This run uses the ASAP7 PDK with modified .lib files. The gates' delay, capacitance and power values were changed, so the results differ from those of the original ASAP7. The other PDK files (.lef, .gds, wire RC) are unchanged.

### src/rtl/round_robin_arbiter_if.sv
// Request/grant bundle between requester front-ends and the arbiter.
// master: requester side (drives req_i); slave: arbiter side (drives grants).
interface round_robin_arbiter_if #(
    parameter int REQ_NUM = 4,
    parameter int IDX_W   = $clog2(REQ_NUM)
);
    logic [REQ_NUM-1:0] req_i;
    logic [REQ_NUM-1:0] gnt_o;
    logic               gnt_val_o;
    logic [IDX_W-1:0]   gnt_idx_o;

    modport master (
        output req_i,
        input  gnt_o,
        input  gnt_val_o,
        input  gnt_idx_o
    );

    modport slave (
        input  req_i,
        output gnt_o,
        output gnt_val_o,
        output gnt_idx_o
    );
endinterface

### src/rtl/round_robin_arbiter.sv
// Round-robin arbiter with bounded tenure and registered one-hot grant.
// Ports: clk_i, rst_n_i (async active-low), bus (slave: req_i in, gnt_o/gnt_val_o/gnt_idx_o out).
module round_robin_arbiter #(
    parameter int REQ_NUM  = 4,
    parameter int MAX_HOLD = 8,
    parameter int IDX_W    = $clog2(REQ_NUM)
) (
    input  logic                        clk_i,
    input  logic                        rst_n_i,
    round_robin_arbiter_if.slave        bus
);
    localparam int CNT_W = $clog2(MAX_HOLD + 1);

    typedef enum logic {
        IDLE,
        GRANT
    } state_e;

    state_e             state_q, state_d;
    logic [IDX_W-1:0]   ptr_q, ptr_d;
    logic [CNT_W-1:0]   cnt_q, cnt_d;
    logic [REQ_NUM-1:0] gnt_q, gnt_d;
    logic               val_q, val_d;
    logic [IDX_W-1:0]   idx_q, idx_d;

    logic [IDX_W-1:0]   ptr_nxt;
    logic [IDX_W-1:0]   arb_base;
    logic [IDX_W:0]     win;
    logic               win_vld;
    logic [IDX_W-1:0]   win_idx;
    logic               tenure_end;

    // Rotated priority encode: first set bit scanning base, base+1, ... with wrap.
    function automatic logic [IDX_W:0] pick(
        input logic [REQ_NUM-1:0] req,
        input logic [IDX_W-1:0]   base
    );
        logic             found;
        logic [IDX_W-1:0] idx;
        int               j;
        found = 1'b0;
        idx   = '0;
        for (int i = 0; i < REQ_NUM; i++) begin
            j = int'(base) + i;
            if (j >= REQ_NUM) j = j - REQ_NUM;
            if (!found && req[j]) begin
                found = 1'b1;
                idx   = IDX_W'(j);
            end
        end
        return {found, idx};
    endfunction

    always_comb begin
        if (idx_q == IDX_W'(REQ_NUM - 1)) ptr_nxt = '0;
        else                              ptr_nxt = idx_q + IDX_W'(1);
    end

    // In GRANT the arbitration only matters at tenure end, where the
    // pointer has already moved past the current owner.
    assign arb_base = (state_q == GRANT) ? ptr_nxt : ptr_q;
    assign win      = pick(bus.req_i, arb_base);
    assign win_vld  = win[IDX_W];
    assign win_idx  = win[IDX_W-1:0];

    assign tenure_end = !bus.req_i[idx_q] ||
                        (cnt_q == CNT_W'(MAX_HOLD - 1));

    always_comb begin
        state_d = state_q;
        ptr_d   = ptr_q;
        cnt_d   = cnt_q;
        gnt_d   = gnt_q;
        val_d   = val_q;
        idx_d   = idx_q;
        unique case (state_q)
            IDLE: begin
                if (win_vld) begin
                    gnt_d   = REQ_NUM'(1) << win_idx;
                    val_d   = 1'b1;
                    idx_d   = win_idx;
                    cnt_d   = '0;
                    state_d = GRANT;
                end
            end
            GRANT: begin
                if (!tenure_end) begin
                    cnt_d = cnt_q + CNT_W'(1);
                end else begin
                    ptr_d = ptr_nxt;
                    if (win_vld) begin
                        gnt_d = REQ_NUM'(1) << win_idx;
                        val_d = 1'b1;
                        idx_d = win_idx;
                        cnt_d = '0;
                    end else begin
                        gnt_d   = '0;
                        val_d   = 1'b0;
                        state_d = IDLE;
                    end
                end
            end
            default: state_d = IDLE;
        endcase
    end

    always_ff @(posedge clk_i or negedge rst_n_i) begin
        if (!rst_n_i) begin
            state_q <= IDLE;
            ptr_q   <= '0;
            cnt_q   <= '0;
            gnt_q   <= '0;
            val_q   <= 1'b0;
            idx_q   <= '0;
        end else begin
            state_q <= state_d;
            ptr_q   <= ptr_d;
            cnt_q   <= cnt_d;
            gnt_q   <= gnt_d;
            val_q   <= val_d;
            idx_q   <= idx_d;
        end
    end

    assign bus.gnt_o     = gnt_q;
    assign bus.gnt_val_o = val_q;
    assign bus.gnt_idx_o = idx_q;

endmodule

### src/flat_wrapper.sv
// flat-port wrapper written by rule: the top's interface ports become plain ports
module round_robin_arbiter_flat 
#(
    parameter int REQ_NUM  = 4,
    parameter int MAX_HOLD = 8,
    parameter int IDX_W    = $clog2(REQ_NUM)
)
  (clk_i, rst_n_i, bus_req_i, bus_gnt_o, bus_gnt_val_o, bus_gnt_idx_o);
  round_robin_arbiter_if #(.REQ_NUM(REQ_NUM), .IDX_W(IDX_W)) bus_i ();
  input  logic clk_i;
  input  logic rst_n_i;
  input wire logic [$bits(bus_i.req_i)-1:0] bus_req_i;
  output wire logic [$bits(bus_i.gnt_o)-1:0] bus_gnt_o;
  output wire logic [$bits(bus_i.gnt_val_o)-1:0] bus_gnt_val_o;
  output wire logic [$bits(bus_i.gnt_idx_o)-1:0] bus_gnt_idx_o;
  assign bus_i.req_i = bus_req_i;
  assign bus_gnt_o = bus_i.gnt_o;
  assign bus_gnt_val_o = bus_i.gnt_val_o;
  assign bus_gnt_idx_o = bus_i.gnt_idx_o;
  round_robin_arbiter #(.REQ_NUM(REQ_NUM), .MAX_HOLD(MAX_HOLD), .IDX_W(IDX_W)) u_core (.clk_i(clk_i), .rst_n_i(rst_n_i), .bus(bus_i));
endmodule
### config.mk
export PLATFORM = asap7
export DESIGN_NAME = round_robin_arbiter_flat
export DESIGN_NICKNAME = d
export VERILOG_FILES = /design/src/rtl/round_robin_arbiter_if.sv /design/src/rtl/round_robin_arbiter.sv /design/src/flat_wrapper.sv
export SDC_FILE = /design/constraint.sdc
export NUM_CORES = 1
export LEC_CHECK = 0
export BUFFER_PORTS_ARGS = -buffer_cell BUFx2_ASAP7_75t_R
export CAP_MARGIN = 10
export CORE_UTILIZATION = 52
export CORNER = TC
export CTS_CLUSTER_DIAMETER = 20
export DETAILED_ROUTE_END_ITERATION = 16
export GPL_ROUTABILITY_DRIVEN = 0
export PLACE_DENSITY = 0.86
export SETUP_SLACK_MARGIN = 2.0
export SLEW_MARGIN = 20
export SYNTH_ARGS = -nofsm -noshare
export SYNTH_HDL_FRONTEND = slang
export SYNTH_SLANG_ARGS = --single-unit
export TC_NLDM_LIB_FILES = /design/modified/asap7sc7p5t_AO_RVT_TT_nldm_211120.lib /design/modified/asap7sc7p5t_INVBUF_RVT_TT_nldm_220122.lib /design/modified/asap7sc7p5t_OA_RVT_TT_nldm_211120.lib /design/modified/asap7sc7p5t_SIMPLE_RVT_TT_nldm_211120.lib /design/modified/asap7sc7p5t_SEQ_RVT_TT_nldm_220123.lib
### constraint.sdc
# times in ps, capacitances in fF
create_clock -name clk_i -period 240 [get_ports clk_i]
set_clock_uncertainty 5 [all_clocks]
set_input_delay 12 -clock clk_i [delete_from_list [all_inputs] [get_ports clk_i]]
set_output_delay 12 -clock clk_i [all_outputs]
set_load 2 [all_outputs]
### asap7_excerpts/config.mk
# Excerpt of asap7/config.mk
# The design's config.mk overrides what is set with ?=.
export DONT_USE_CELLS          = *x1p*_ASAP7* *xp*_ASAP7*
export DONT_USE_CELLS          += SDF* ICG*
export IO_PLACER_H             ?= M4
export IO_PLACER_V             ?= M5
export PLACE_DENSITY ?= 0.60
export MIN_ROUTING_LAYER       ?= M2
export MIN_CLK_ROUTING_LAYER   ?= M4
export MAX_ROUTING_LAYER       ?= M7
### asap7_excerpts/tech.lef
# Excerpt of asap7/lef/asap7_tech_1x_201209.lef
LAYER M2
  TYPE ROUTING ;
  DIRECTION HORIZONTAL ;
  WIDTH 0.018 ;
  PITCH 0.045 0.036 ;
END M2
LAYER M3
  TYPE ROUTING ;
  DIRECTION VERTICAL ;
  PITCH 0.036 ;
  WIDTH 0.018 ;
END M3
LAYER M4
  TYPE ROUTING ;
  DIRECTION HORIZONTAL ;
  PITCH 0.048 ;
  WIDTH 0.024 ;
END M4
LAYER M5
  TYPE ROUTING ;
  DIRECTION VERTICAL ;
  PITCH 0.048 ;
  WIDTH 0.024 ;
END M5
LAYER M6
  TYPE ROUTING ;
  DIRECTION HORIZONTAL ;
  PITCH 0.064 ;
  WIDTH 0.032 ;
END M6
LAYER M7
  TYPE ROUTING ;
  DIRECTION VERTICAL ;
  PITCH 0.064 ;
  WIDTH 0.032 ;
  TYPE ROUTING ;
  DIRECTION VERTICAL ;
END M7
# Excerpt of asap7/lef/asap7sc7p5t_28_R_1x_220121a.lef
SITE asap7sc7p5t
  CLASS CORE ;
  SIZE 0.054 BY 0.270 ;
END asap7sc7p5t
### asap7_excerpts/setRC.tcl
# Excerpt of asap7/setRC.tcl
# Resistance in kohm and capacitance in fF, per um of wire. Final timing uses extracted values instead.
set_layer_rc -layer M2 -resistance 4.62311E-02 -capacitance 1.84542E-01
set_layer_rc -layer M3 -resistance 3.63251E-02 -capacitance 1.53955E-01
set_layer_rc -layer M4 -resistance 2.03083E-02 -capacitance 1.89434E-01
set_layer_rc -layer M5 -resistance 1.93005E-02 -capacitance 1.71593E-01
set_layer_rc -layer M6 -resistance 1.18619E-02 -capacitance 1.76146E-01
set_layer_rc -layer M7 -resistance 1.25311E-02 -capacitance 1.47030E-01
set_wire_rc -signal -resistance 3.23151E-02 -capacitance 1.73323E-01
set_wire_rc -clock -resistance 5.13971E-02 -capacitance 1.44549E-01
### asap7_excerpts/modified/cells.lib
/* modified .lib (not the original values) */
/* Excerpt of the modified library that the flow read. Cells: for some kinds of gate, the type with
   the most total area after synthesis of run 1. It also covers part of the worst setup path after
   synthesis of run 1. Delay tables are given for some arcs of that path, cut to the rows and
   columns near its slews and loads. Of an arc's conditions, only those that set its delay on the
   path are kept. Further tables are examples, with their first few index points only. Units and
   nominal conditions, the same in each file, are given once. Everything else is left out. */
/* /design/modified/asap7sc7p5t_AO_RVT_TT_nldm_211120.lib (modified) */
library (asap7sc7p5t_AO_RVT_TT_nldm_211120) {
  delay_model : table_lookup;
  capacitive_load_unit (1,ff);
  leakage_power_unit : "1pW";
  time_unit : "1ps";
  voltage_unit : "1V";
  input_threshold_pct_fall : 50;
  input_threshold_pct_rise : 50;
  nom_voltage : 0.7;
  output_threshold_pct_fall : 50;
  output_threshold_pct_rise : 50;
  slew_lower_threshold_pct_fall : 10;
  slew_lower_threshold_pct_rise : 10;
  slew_upper_threshold_pct_fall : 90;
  slew_upper_threshold_pct_rise : 90;
  lu_table_template (delay_template_7x7_x1) {
    variable_1 : input_net_transition;
    variable_2 : total_output_net_capacitance;
  }
  power_lut_template (power_template_7x7_x1) {
    variable_1 : input_transition_time;
    variable_2 : total_output_net_capacitance;
  }
  cell (AO31x2_ASAP7_75t_R) {
    area : 0.23328;
    leakage_power () {
      value : 470.449;
    }
    pin (Y) {
      direction : output;
      function : "(A1 * A2 * A3) + (B)";
      max_capacitance : 92.16;
      timing () {
        related_pin : "A1";
        timing_sense : positive_unate;
        timing_type : combinational;
        cell_rise (delay_template_7x7_x1) {
          index_1 ("5, 10");
          index_2 ("1.44, 2.88");
          values ( \
            "13.5799, 16.003", \
            "14.4688, 16.8869" \
          );
        }
      }
      internal_power () {
        related_pin : "B";
        when : "(!A1 * !A2 * !A3)";
        rise_power (power_template_7x7_x1) {
          index_1 ("5, 10, 20");
          index_2 ("1.44, 2.88");
          values ( \
            "0.16589, 0.175638", \
            "0.155543, 0.164684", \
            "0.144092, 0.15023" \
          );
        }
      }
    }
    pin (A1) {
      direction : input;
      capacitance : 1.05218;
    }
    pin (A2) {
      direction : input;
      capacitance : 0.979393;
    }
    pin (A3) {
      direction : input;
      capacitance : 0.969618;
    }
    pin (B) {
      direction : input;
      capacitance : 0.866186;
    }
  }
}
/* /design/modified/asap7sc7p5t_INVBUF_RVT_TT_nldm_220122.lib (modified) */
library (asap7sc7p5t_INVBUF_RVT_TT_nldm_211120) {
  lu_table_template (delay_template_7x7_x1) {
    variable_1 : input_net_transition;
    variable_2 : total_output_net_capacitance;
  }
  cell (BUFx3_ASAP7_75t_R) {
    area : 0.08748;
    pin (Y) {
      direction : output;
      function : "A";
      max_capacitance : 92.16;
      timing () {
        related_pin : "A";
        timing_sense : positive_unate;
        timing_type : combinational;
        cell_rise (delay_template_7x7_x1) {
          index_1 ("10, 20, 40");
          index_2 ("2.88, 5.76, 11.52");
          values ( \
            "22.0385, 26.8056, 35.7155", \
            "25.7308, 30.4659, 39.2802", \
            "31.718, 36.5323, 45.4576" \
          );
        }
      }
    }
    pin (A) {
      direction : input;
      capacitance : 0.585519;
    }
  }
  cell (BUFx6f_ASAP7_75t_R) {
    area : 0.1458;
    leakage_power () {
      value : 957.696;
    }
    pin (Y) {
      direction : output;
      function : "A";
      max_capacitance : 184.32;
    }
    pin (A) {
      direction : input;
      capacitance : 1.11867;
    }
  }
  cell (INVx1_ASAP7_75t_R) {
    area : 0.04374;
    leakage_power () {
      value : 124.316;
    }
    pin (Y) {
      direction : output;
      function : "!A";
      max_capacitance : 46.08;
      timing () {
        related_pin : "A";
        timing_sense : negative_unate;
        timing_type : combinational;
        cell_rise (delay_template_7x7_x1) {
          index_1 ("5, 10");
          index_2 ("0.72, 1.44, 2.88");
          values ( \
            "7.66694, 10.9238, 17.2888", \
            "9.65629, 12.8936, 19.2173" \
          );
        }
      }
    }
    pin (A) {
      direction : input;
      capacitance : 0.464946;
    }
  }
}
/* /design/modified/asap7sc7p5t_OA_RVT_TT_nldm_211120.lib (modified) */
library (asap7sc7p5t_OA_RVT_TT_nldm_211120) {
  lu_table_template (delay_template_7x7_x1) {
    variable_1 : input_net_transition;
    variable_2 : total_output_net_capacitance;
  }
  cell (OAI21x1_ASAP7_75t_R) {
    area : 0.11664;
    leakage_power () {
      value : 155.494;
    }
    pin (Y) {
      direction : output;
      function : "(!A1 * !A2) + (!B)";
      max_capacitance : 46.08;
      timing () {
        related_pin : "B";
        timing_sense : negative_unate;
        timing_type : combinational;
        when : "(!A1 * A2)";
        cell_rise (delay_template_7x7_x1) {
          index_1 ("10, 20");
          index_2 ("0.72, 1.44");
          values ( \
            "6.99433, 8.48734", \
            "9.25557, 11.2944" \
          );
        }
      }
    }
    pin (A1) {
      direction : input;
      capacitance : 1.10128;
    }
    pin (A2) {
      direction : input;
      capacitance : 0.942972;
    }
    pin (B) {
      direction : input;
      capacitance : 1.23818;
    }
  }
}
/* /design/modified/asap7sc7p5t_SIMPLE_RVT_TT_nldm_211120.lib (modified) */
library (asap7sc7p5t_SIMPLE_RVT_TT_nldm_211120) {
  lu_table_template (delay_template_7x7_x1) {
    variable_1 : input_net_transition;
    variable_2 : total_output_net_capacitance;
  }
  power_lut_template (power_template_7x7_x1) {
    variable_1 : input_transition_time;
    variable_2 : total_output_net_capacitance;
  }
  cell (AND2x2_ASAP7_75t_R) {
    area : 0.08748;
    leakage_power () {
      value : 233.666;
    }
    pin (Y) {
      direction : output;
      function : "(A * B)";
      max_capacitance : 92.16;
      timing () {
        related_pin : "A";
        timing_sense : positive_unate;
        timing_type : combinational;
        cell_rise (delay_template_7x7_x1) {
          index_1 ("5, 10");
          index_2 ("1.44, 2.88");
          values ( \
            "18.2481, 21.613", \
            "19.3856, 22.7404" \
          );
        }
      }
    }
    pin (A) {
      direction : input;
      capacitance : 0.531659;
    }
    pin (B) {
      direction : input;
      capacitance : 0.578954;
    }
  }
  cell (NAND2x1_ASAP7_75t_R) {
    area : 0.08748;
    leakage_power () {
      value : 138.678;
    }
    pin (Y) {
      direction : output;
      function : "(!A) + (!B)";
      max_capacitance : 46.08;
      timing () {
        related_pin : "B";
        timing_sense : negative_unate;
        timing_type : combinational;
        cell_fall (delay_template_7x7_x1) {
          index_1 ("20, 40");
          index_2 ("0.72, 1.44, 2.88");
          values ( \
            "5.92516, 7.6031, 10.2925", \
            "7.48415, 9.80154, 13.4369" \
          );
        }
      }
    }
    pin (A) {
      direction : input;
      capacitance : 0.752539;
    }
    pin (B) {
      direction : input;
      capacitance : 0.752652;
    }
  }
  cell (NOR3x1_ASAP7_75t_R) {
    area : 0.16038;
    leakage_power () {
      value : 192.993;
    }
    pin (Y) {
      direction : output;
      function : "(!A * !B * !C)";
      max_capacitance : 46.08;
      timing () {
        related_pin : "A";
        timing_sense : negative_unate;
        timing_type : combinational;
        cell_rise (delay_template_7x7_x1) {
          index_1 ("5, 10");
          index_2 ("0.72, 1.44");
          values ( \
            "5.31474, 7.04764", \
            "6.09586, 7.87681" \
          );
        }
      }
      internal_power () {
        related_pin : "C";
        rise_power (power_template_7x7_x1) {
          index_1 ("5, 10");
          index_2 ("0.72, 1.44");
          values ( \
            "0.452977, 0.453627", \
            "0.450688, 0.452259" \
          );
        }
      }
    }
    pin (A) {
      direction : input;
      capacitance : 1.42111;
    }
    pin (B) {
      direction : input;
      capacitance : 1.38047;
    }
    pin (C) {
      direction : input;
      capacitance : 1.33402;
    }
  }
  cell (OR3x1_ASAP7_75t_R) {
    area : 0.08748;
    leakage_power () {
      value : 121.507;
    }
    pin (Y) {
      direction : output;
      function : "(A) + (B) + (C)";
      max_capacitance : 46.08;
      timing () {
        related_pin : "B";
        timing_sense : positive_unate;
        timing_type : combinational;
        cell_fall (delay_template_7x7_x1) {
          index_1 ("10, 20");
          index_2 ("0.72, 1.44");
          values ( \
            "30.8562, 34.7287", \
            "33.4434, 37.3175" \
          );
        }
      }
    }
    pin (A) {
      direction : input;
      capacitance : 0.67432;
    }
    pin (B) {
      direction : input;
      capacitance : 0.630491;
    }
    pin (C) {
      direction : input;
      capacitance : 0.630817;
    }
  }
  cell (TIEHIx1_ASAP7_75t_R) {
    area : 0.04374;
    leakage_power () {
      value : 2.07809;
    }
    pin (H) {
      direction : output;
      function : "1";
    }
  }
  cell (XNOR2x2_ASAP7_75t_R) {
    area : 0.16038;
    leakage_power () {
      value : 328.786;
    }
    pin (Y) {
      direction : output;
      function : "(A * B) + (!A * !B)";
      max_capacitance : 92.16;
      timing () {
        related_pin : "A";
        timing_sense : positive_unate;
        timing_type : combinational;
        when : "B";
        cell_rise (delay_template_7x7_x1) {
          index_1 ("5, 10");
          index_2 ("1.44, 2.88");
          values ( \
            "15.4174, 18.0193", \
            "16.2303, 18.8319" \
          );
        }
      }
    }
    pin (A) {
      direction : input;
      capacitance : 0.865663;
    }
    pin (B) {
      direction : input;
      capacitance : 0.83691;
    }
  }
}
/* /design/modified/asap7sc7p5t_SEQ_RVT_TT_nldm_220123.lib (modified) */
library (asap7sc7p5t_SEQ_RVT_TT_nldm_220123) {
  lu_table_template (delay_template_7x7) {
    variable_1 : input_net_transition;
    variable_2 : total_output_net_capacitance;
  }
  power_lut_template (passive_power_template_7x1) {
    variable_1 : input_transition_time;
  }
  cell (DFFASRHQNx1_ASAP7_75t_R) {
    area : 0.37908;
    leakage_power () {
      value : 686.761;
    }
    pin (QN) {
      direction : output;
      function : "IQN";
      max_capacitance : 46.08;
      timing () {
        related_pin : "CLK";
        timing_sense : non_unate;
        timing_type : rising_edge;
        cell_rise (delay_template_7x7) {
          index_1 ("5, 10, 20");
          index_2 ("0.72, 1.44, 2.88");
          values ( \
            "30.7716, 33.8836, 39.001", \
            "31.8064, 34.9174, 40.0382", \
            "33.8197, 36.941, 42.0563" \
          );
        }
      }
    }
    pin (CLK) {
      direction : input;
      capacitance : 0.351803;
      internal_power () {
        when : "(!D * !RESETN * !SETN * !QN)";
        rise_power (passive_power_template_7x1) {
          index_1 ("5, 10, 20");
          values ( \
            "0.355129, 0.351264, 0.344773" \
          );
        }
      }
    }
    pin (D) {
      direction : input;
      capacitance : 0.426876;
    }
    pin (RESETN) {
      direction : input;
      capacitance : 0.56224;
    }
    pin (SETN) {
      direction : input;
      capacitance : 0.820382;
    }
    ff (IQN,IQNN) {
      clear : "!SETN";
      clocked_on : "CLK";
      next_state : "!D";
      preset : "!RESETN";
    }
  }
}
(results with the modified .lib)
### Cells and area after synthesis of run 1, for the excerpt's cell types

Instances and area
* DFFASRHQNx1: number 14, area 5.307 um^2
* AO31x2: number 3, area 0.700 um^2
* NOR3x1: number 4, area 0.642 um^2
* NAND2x1: number 7, area 0.612 um^2
* OAI21x1: number 5, area 0.583 um^2
* INVx1: number 13, area 0.569 um^2
* BUFx6f: number 3, area 0.437 um^2
* OR3x1: number 5, area 0.437 um^2
* AND2x2: number 4, area 0.350 um^2
* BUFx3: number 2, area 0.175 um^2
* XNOR2x2: number 1, area 0.160 um^2
* TIEHIx1: number 1, area 0.044 um^2
* other types (16): number 42, area 4.345 um^2
* all cells: number 104, area 14.361 um^2

### Worst setup path after synthesis of run 1, arc by arc

Ideal clock, no wire load.

* path type: register to register
* clock arrival at the launching flip-flop: 0.0 ps

Arc by arc
* DFFASRHQNx1: pins CLK->QN, transitions rise->rise, input slew 0.0 ps, fanout 1, output load 0.59 fF, arc delay 29.2 ps, arrival at the output 29.2 ps
* BUFx3: pins A->Y, transitions rise->rise, input slew 10.7 ps, fanout 9, output load 6.31 fF, arc delay 27.9 ps, arrival at the output 57.1 ps
* NAND2x1: pins B->Y, transitions rise->fall, input slew 25.5 ps, fanout 1, output load 0.38 fF, arc delay 5.5 ps, arrival at the output 62.5 ps
* OA211x2: pins B->Y, transitions fall->fall, input slew 6.1 ps, fanout 4, output load 3.21 fF, arc delay 37.0 ps, arrival at the output 99.5 ps
* OR3x1: pins B->Y, transitions fall->fall, input slew 19.9 ps, fanout 1, output load 1.12 fF, arc delay 35.6 ps, arrival at the output 135.1 ps
* BUFx6f: pins A->Y, transitions fall->fall, input slew 15.8 ps, fanout 10, output load 6.78 fF, arc delay 25.6 ps, arrival at the output 160.7 ps
* OR4x1: pins D->Y, transitions fall->fall, input slew 14.1 ps, fanout 1, output load 1.24 fF, arc delay 44.7 ps, arrival at the output 205.4 ps
* OAI21x1: pins B->Y, transitions fall->rise, input slew 19.2 ps, fanout 1, output load 0.43 fF, arc delay 8.3 ps, arrival at the output 213.7 ps

* arrival time: 213.7 ps
* required time: 221.1 ps
* setup slack: 7.4 ps

(results with the modified .lib)
==> impl_results.md, run 1 <==
* # diodes at 0
* Post-synth ARST share at between 90% and 100%
* Clock buffer depth at 2
* Share of the synthesized area in the top cell type at 37.0%
* Avg WL per Cell at 1.42 um
* Worst Max-Slew Pin Slew at 54.0 ps
* Later-pin clock latency in the skew report at 47 ps
* R2R Path End: u_core.bus.gnt_o[0]$_DFFE_PN0P_
* Core Area at about 27 sq um
* Largest net degree at the start of global routing at 15
* Hold Path Cell Cnt at 4
* Fin crit share at 95.6%
* #FFs+latches synth at 14
* Overall routing resource usage at 6.27%
* Routed WL at 245 um
* Die height at between 7 and 8 um
* Max-Cap Viols at 0
* CTS tree: done
* # resized after CTS at 0
* Synth unique cells at 28
* Reg2Reg Depth at 6
* RSZ-0062 raised after global routing: false
* Drt first pass iters at 1
* Min Tclk post-route at 230 ps
* Largest cells by area after synthesis: DFFASRHQNx1 37%, AO31x2 4.9%, NOR3x1 4.5%, NAND2x1 4.3%, NOR2x1 4.3%
* Layout cell share with drive strength beyond 1 at 35.1%
* Crit Path Max Fanout at 7
* Vias per cell at just over 6
* Worst Hold Path EP: u_core.bus.gnt_o[3]$_DFFE_PN0P_
* Setup slack, reg-to-reg at 10 ps
* PwrDens at 30,400 nW/um^2
* Endpoints failing hold at 0
* Worst Path Class, Setup: flip-flop to flip-flop
* Post-synthesis sequential area ratio at 37.0%
* Worst r2r src: u_core.bus.gnt_idx_o[1]$_DFFE_PN0P_
* Final instance area at 17.2 sq um
* FP Rows at 19
* CTS root buf: BUFx2
* Mapped Area at roughly 14 sq um
* DRT M2 WL at 96 um
* WP data required at 279 ps
* First-pass GRT wire length at 414 um
* Setup-failing EPs final at 0
* Most common cell in the netlist: DFFASRHQNx1
* Slew headroom at 83.1%
* Vias in the first global route at 965
* Post-route ant nets at 0
* Synth Instances at 104
* Die ar. at 52.6 sq um
* M4 routed WL at 21 um
* I/O Pins at 13
* Placed cell area at 16.7 sq um
* Yosys warns at 1
* CP arrival at approximately 270 ps
* Max Freq at 4360 MHz
* Top post-synthesis cells by count: 14 x DFFASRHQNx1, 13 x INVx1, 7 x NAND2x1, 7 x NOR2x1
* Tot Pwr at 0.000522 W
* Hold_sp: bus_req_i[1]
* Final Max Tran Viols at 0
* Drt initial violations at 0
* CTS H-tree depth at 1
* PortBufs at 12
* Fin nets at 141
* Total grt overflow at 0
* Startpoint types: flip-flop
* Dominant cell type by area after synthesis: DFFASRHQNx1
* CP endpoint kind: flip-flop
* Setup TNS at 0 ps
* Die W at 7.26 um
* Final Non-Filler Cells at 172
* WL M3 at 120 um
* Dpl hpwl at about 190 um
* Outcome: finished clean
* Area Overhead vs Synth at 19.8%
* Cts bufs inserted at 3
* Reg clk slew, reported paths at roughly 27 ps
* Final Util at 64.7%
* Vias at ~1.1k
* Syn_area_per_cell at approximately 0.14 sq um
* DRC viols at 0
* Hold crit path type: input pin to flip-flop
* Placed Cells at 166
* Max VDD drop at around 0.014 V
* Leak Pwr at around 21 nW
* Clock tree sinks at 14
* Main synth FF type: DFFASRHQNx1
* Starting Density at 54.0%
[worst max-delay path, stage by stage (launching register included)]
cell	delay (ps)
DFFASRHQNx1	50
NAND2x1	7
OA211x2	38
OR3x1	50
BUFx3	36
AND2x2	19
AO32x1	19
[cell usage in the layout (no fill, tap or decap), drive strengths merged]
cell type,instances
AOI211,1
OR2,2
NOR3,4
TIEHI,14
OR3,5
AO21,5
AOI21,2
OAI21,5
AND3,1
NOR2,7
INV,15
DFFASRHQN,14
OA21,5
OR4,4
NAND2,7
XNOR2,1
OA211,2
AND4,1
AND2,4
OA31,2
AO32,4
BUF,26
AO31,3
[worst max path at each step]
stage,startpoint,end,depth (start not counted),slack (ps)
4_1_cts,u_core.bus.gnt_idx_o[1]$_DFFE_PN0P_,u_core.bus.gnt_o[0]$_DFFE_PN0P_,6,12
2_1_floorplan,u_core.bus.gnt_idx_o[1]$_DFFE_PN0P_,u_core.cnt_q[2]$_DFF_PN0_,7,7
5_1_grt,u_core.bus.gnt_idx_o[1]$_DFFE_PN0P_,u_core.bus.gnt_o[0]$_DFFE_PN0P_,6,5
6_report,u_core.bus.gnt_idx_o[1]$_DFFE_PN0P_,u_core.bus.gnt_o[0]$_DFFE_PN0P_,6,10
3_5_place_dp,u_core.bus.gnt_idx_o[1]$_DFFE_PN0P_,u_core.bus.gnt_o[0]$_DFFE_PN0P_,6,16
3_3_place_gp,u_core.bus.gnt_idx_o[1]$_DFFE_PN0P_,u_core.bus.gnt_o[0]$_DFFE_PN0P_,6,20
[through the flow]
stage,setup slack [ps],hold slack [ps]
after floorplan,7.43,-5.70
after global placement,19.8,26.0
after detailed placement,16.1,26.2
after CTS,11.9,4.48
after global routing,5.47,4.10
final,10.5,6.02
[per-layer routing]
| layer | share of wire (%) | global-route usage [%] | vias up |
|---|---|---|---|
| M1 | - | - | 397 |
| M2 | 39 | 14.3 | 606 |
| M3 | 49 | 12.5 | 58 |
| M4 | 8.6 | 2.19 | 10 |
| M5 | 2.9 | 1.74 | 0 |
| M6 | 0 | 0 | 0 |
| M7 | 0 | 0 | - |
[sequential cells by signal (all words and copies together), names as in the netlist]
| signal | flops |
|---|---|
| u_core.bus.gnt_o | 4 |
| u_core.cnt_q | 4 |
| u_core.bus.gnt_idx_o | 2 |
| u_core.ptr_q | 2 |
| u_core.bus.gnt_val_o | 1 |
| u_core.state_q | 1 |
[layout make-up]
| type | count | area, sq um |
|---|---|---|
| Fill cell | 127 | 9.39 |
| Tie cell | 14 | 0.612 |
| Multi-Input combinational cell | 65 | 7.36 |
| Inverter | 15 | 0.700 |
| Sequential cell | 14 | 5.31 |
| Tap cell | 38 | 1.11 |
| Timing Repair Buffer | 22 | 1.72 |
| Clock buffer | 4 | 0.394 |
[logic make-up after synthesis]
logic type	count (synthesis)	synth area share (%)
and+or+nand+nor	35	23.9
buffers and inverters	24	11.5
other	1	0.305
AOI/OAI and AO/OA	29	26.3
DFF	14	37.0
xor gates and xnor gates	1	1.12
[what timing repair did]
action,in CTS,in global routing
setup buffers,0,0
hold buffers,2,0
hold endpoints to repair,14,0
[power breakdown]
group	switching (W)	internal (W)	leakage (nW)	total (W)
Combinational	0.000137	0.000164	14.6	0.000301
Sequential	0.0000292	0.000138	5.70	0.000167
Clock	0.0000201	0.0000335	1.04	0.0000537
No activity file was read; power rests on OpenSTA's default activity.
==> inputs of run 2 (changes only) <==
--- a/config.mk
+++ b/config.mk
@@ -12,6 +12,7 @@
 export CTS_CLUSTER_DIAMETER = 20
 export DETAILED_ROUTE_END_ITERATION = 16
 export GPL_ROUTABILITY_DRIVEN = 0
+export HOLD_SLACK_MARGIN = 3.0
 export PLACE_DENSITY = 0.86
 export SETUP_SLACK_MARGIN = 2.0
 export SLEW_MARGIN = 20
==> constraint.sdc (replaced) <==
# times in ps, capacitances in fF
create_clock -name clk_i -period 210 [get_ports clk_i]
set_clock_uncertainty 5 [all_clocks]
set_input_delay 10.5 -clock clk_i [delete_from_list [all_inputs] [get_ports clk_i]]
set_output_delay 10.5 -clock clk_i [all_outputs]
set_load 2 [all_outputs]
(results with the modified .lib)
==> run 2 against run 1 <==
Effect of this change:
- the flow now finishes with violations (setup timing)
- sequential cell count is the same
- non-clock buffer count grew 4
- total power grew 15%
- final cell count grew 1.7%
- wire length grew 0.41%
- largest cell class unchanged
==> impl_results.md, run 2 (synthesized netlist as in run 1, its figures left out) <==
* Hold crit path type: input pin to flip-flop
* Multi-input logic area at ~7.4 sq um
* Avg WL per Cell at 1.41 um
* Setup TNS at -10.1 ps
* Die W at 7.26 um
* Fin nets at 145
* DRC viols at 0
* PwrDens at 34,200 nW/um^2
* Area Overhead vs Synth at 21.8%
* Cts bufs inserted at 3
* Core Area at 26.6 sq um
* # diodes at 0
* Max Freq at approximately 4700 MHz
* Worst Max-Slew Pin Slew at around 54 ps
* Worst Setup SP: u_core.bus.gnt_idx_o[0]$_DFFE_PN0P_
* Drt first pass iters at 2
* CTS tree: done
* CTS H-tree depth at 1
* Largest net degree at the start of global routing at 15
* Placed cell area at 17.1 sq um
* Slack of the critical path at -4.18 ps
* WL M3 at 131 um
* Final Util at 65.8%
* Overall routing resource usage at 6.47%
* Reg clk slew, reported paths at 23 ps
* CP endpoint kind: flip-flop
* Post-route ant nets at 0
* Starting Density at between 50% and 60%
* CP arrival at 247 ps
* Startpoint types: flip-flop
* Max-Cap Viols at 0
* Hold_sp: bus_req_i[1]
* Failing checks: setup timing
* PortBufs at 12
* Max VDD drop at 0.0144 V
* Pre-CTS setup slack at -0.753 ps
* Die height at between 7 and 8 um
* Worst r2r src: u_core.bus.gnt_idx_o[0]$_DFFE_PN0P_
* Total grt overflow at 0
* Min Tclk post-route at 214 ps
* Leak Pwr at 22.4 nW
* Final Max Tran Viols at 0
* Fin crit share at 102%
* Drt initial violations at 5
* # resized after CTS at 0
* Slew headroom at 83.0%
* Layout cell share with drive strength beyond 1 at between 30 and 40%
* Later-pin clock latency in the skew report at 45 ps
* I/O Pins at 13
* RSZ-0062 raised after global routing: true
* Clock tree sinks at 14
* CTS root buf: BUFx2
* Vias in the first global route at ~1.0k
* CP peak stage delay at 44 ps
* CP max-delay cell: OR3x1
* Most frequent cells in the layout: 17 x BUFx2, 14 x DFFASRHQNx1, 14 x TIEHIx1, 13 x INVx1, 11 x BUFx3
* Endpoints failing hold at 0
* M4 routed WL at about 24 um
* Dpl hpwl at 203 um
* Outcome: finished with violations
* Clock buffer depth at 2
* Setup slack, reg-to-reg at -4 ps
* Crit Path Max Fanout at 5
* Sequential Area at 5.31 sq um
* Vias at a little over 1k
* FP Rows at 19
* DRT M2 WL at 85 um
* First-pass GRT wire length at 431 um
* Routed WL at 246 um
* Setup-failing EPs final at 4
* CP cell instances: INVx3 > OA211x2 > OR3x1 > BUFx3 > NAND2x1 > OA21x2
* Final instance area at approximately 17 sq um
* Worst Path Class, Setup: flip-flop to flip-flop
* WP data required at 242 ps
* Fill cells at between 100 and 150
* Die ar. at 52.6 sq um
* Most common cell after layout, fill and taps aside: BUFx2
* Vias per cell at around 5.8
## run 2: changes by cell type in the layout (fill, tap and decap cells not counted), sizes merged
cell | before | now
BUF | 26 | 29
## run 2: path summary, 6_finish.rpt
kind                                                             to  cells past startpoint
worst max-delay path            u_core.bus.gnt_idx_o[1]$_DFFE_PN0P_                      6
min in group asynchronous           u_core.bus.gnt_o[3]$_DFFE_PN0P_                      3
worst min-delay path                u_core.bus.gnt_o[3]$_DFFE_PN0P_                      4
worst min register to register            u_core.cnt_q[3]$_DFF_PN0_                      1
max in group asynchronous                 u_core.cnt_q[2]$_DFF_PN0_                      3
worst max register to register  u_core.bus.gnt_idx_o[1]$_DFFE_PN0P_                      6
## run 2: per-stage QoR
step | hold slack, ps | power [W] | cells
2_1_floorplan | -7.20 | 0.000506 | 117
3_3_place_gp | 24.9 | 0.000553 | 170
3_5_place_dp | 24.7 | 0.000561 | 170
4_1_cts | 5.46 | 0.000603 | 176
5_1_grt | 6.50 | 0.000619 | 175
6_report | 6.59 | 0.000599 | 175
## run 2: worst max-delay path: cells and delay by family (launching register included)
kind / cells / cell delay, ps
AOI/OAI and AO/OA: 2 / 56
and+or+nand+nor: 2 / 56
buffers and inverters: 2 / 44
DFF: 1 / 43
## run 2: power breakdown
group | switching [W] | total [W] | internal (W)
sequential | 0.0000291 | 0.000187 | 0.000158
combinational | 0.000165 | 0.000373 | 0.000208
clock | 0.0000201 | 0.0000386 | 0.0000185
total | 0.000214 | 0.000599 | 0.000384
## run 2: layout make-up
class                      instances  area share [%]
inverter                          15            4.00
timing repair buffer              26            12.2
tie                               14            3.50
sequential                        14            30.3
multi-input combinational         65            42.4
clock buffer                       3            1.25
tap                               38            6.33
## run 2: metal layers
metal  up-vias  GRT usage (%)  share of wire (%)
M2         547           13.4                 35
M4          10           2.19                9.8
M3          53           14.1                 53
M7           -              0                  0
M5           0           1.74                2.0
M1         404              -                  -
M6           0              0                  0
## run 2: timing repair
action,4_1_cts,5_1_grt
hold buffers,2,0
endpoints found under the setup margin,4,8
setup buffers,1,0
endpoints found under the hold margin,14,0
pin swaps,3,3
gates cloned,0,0
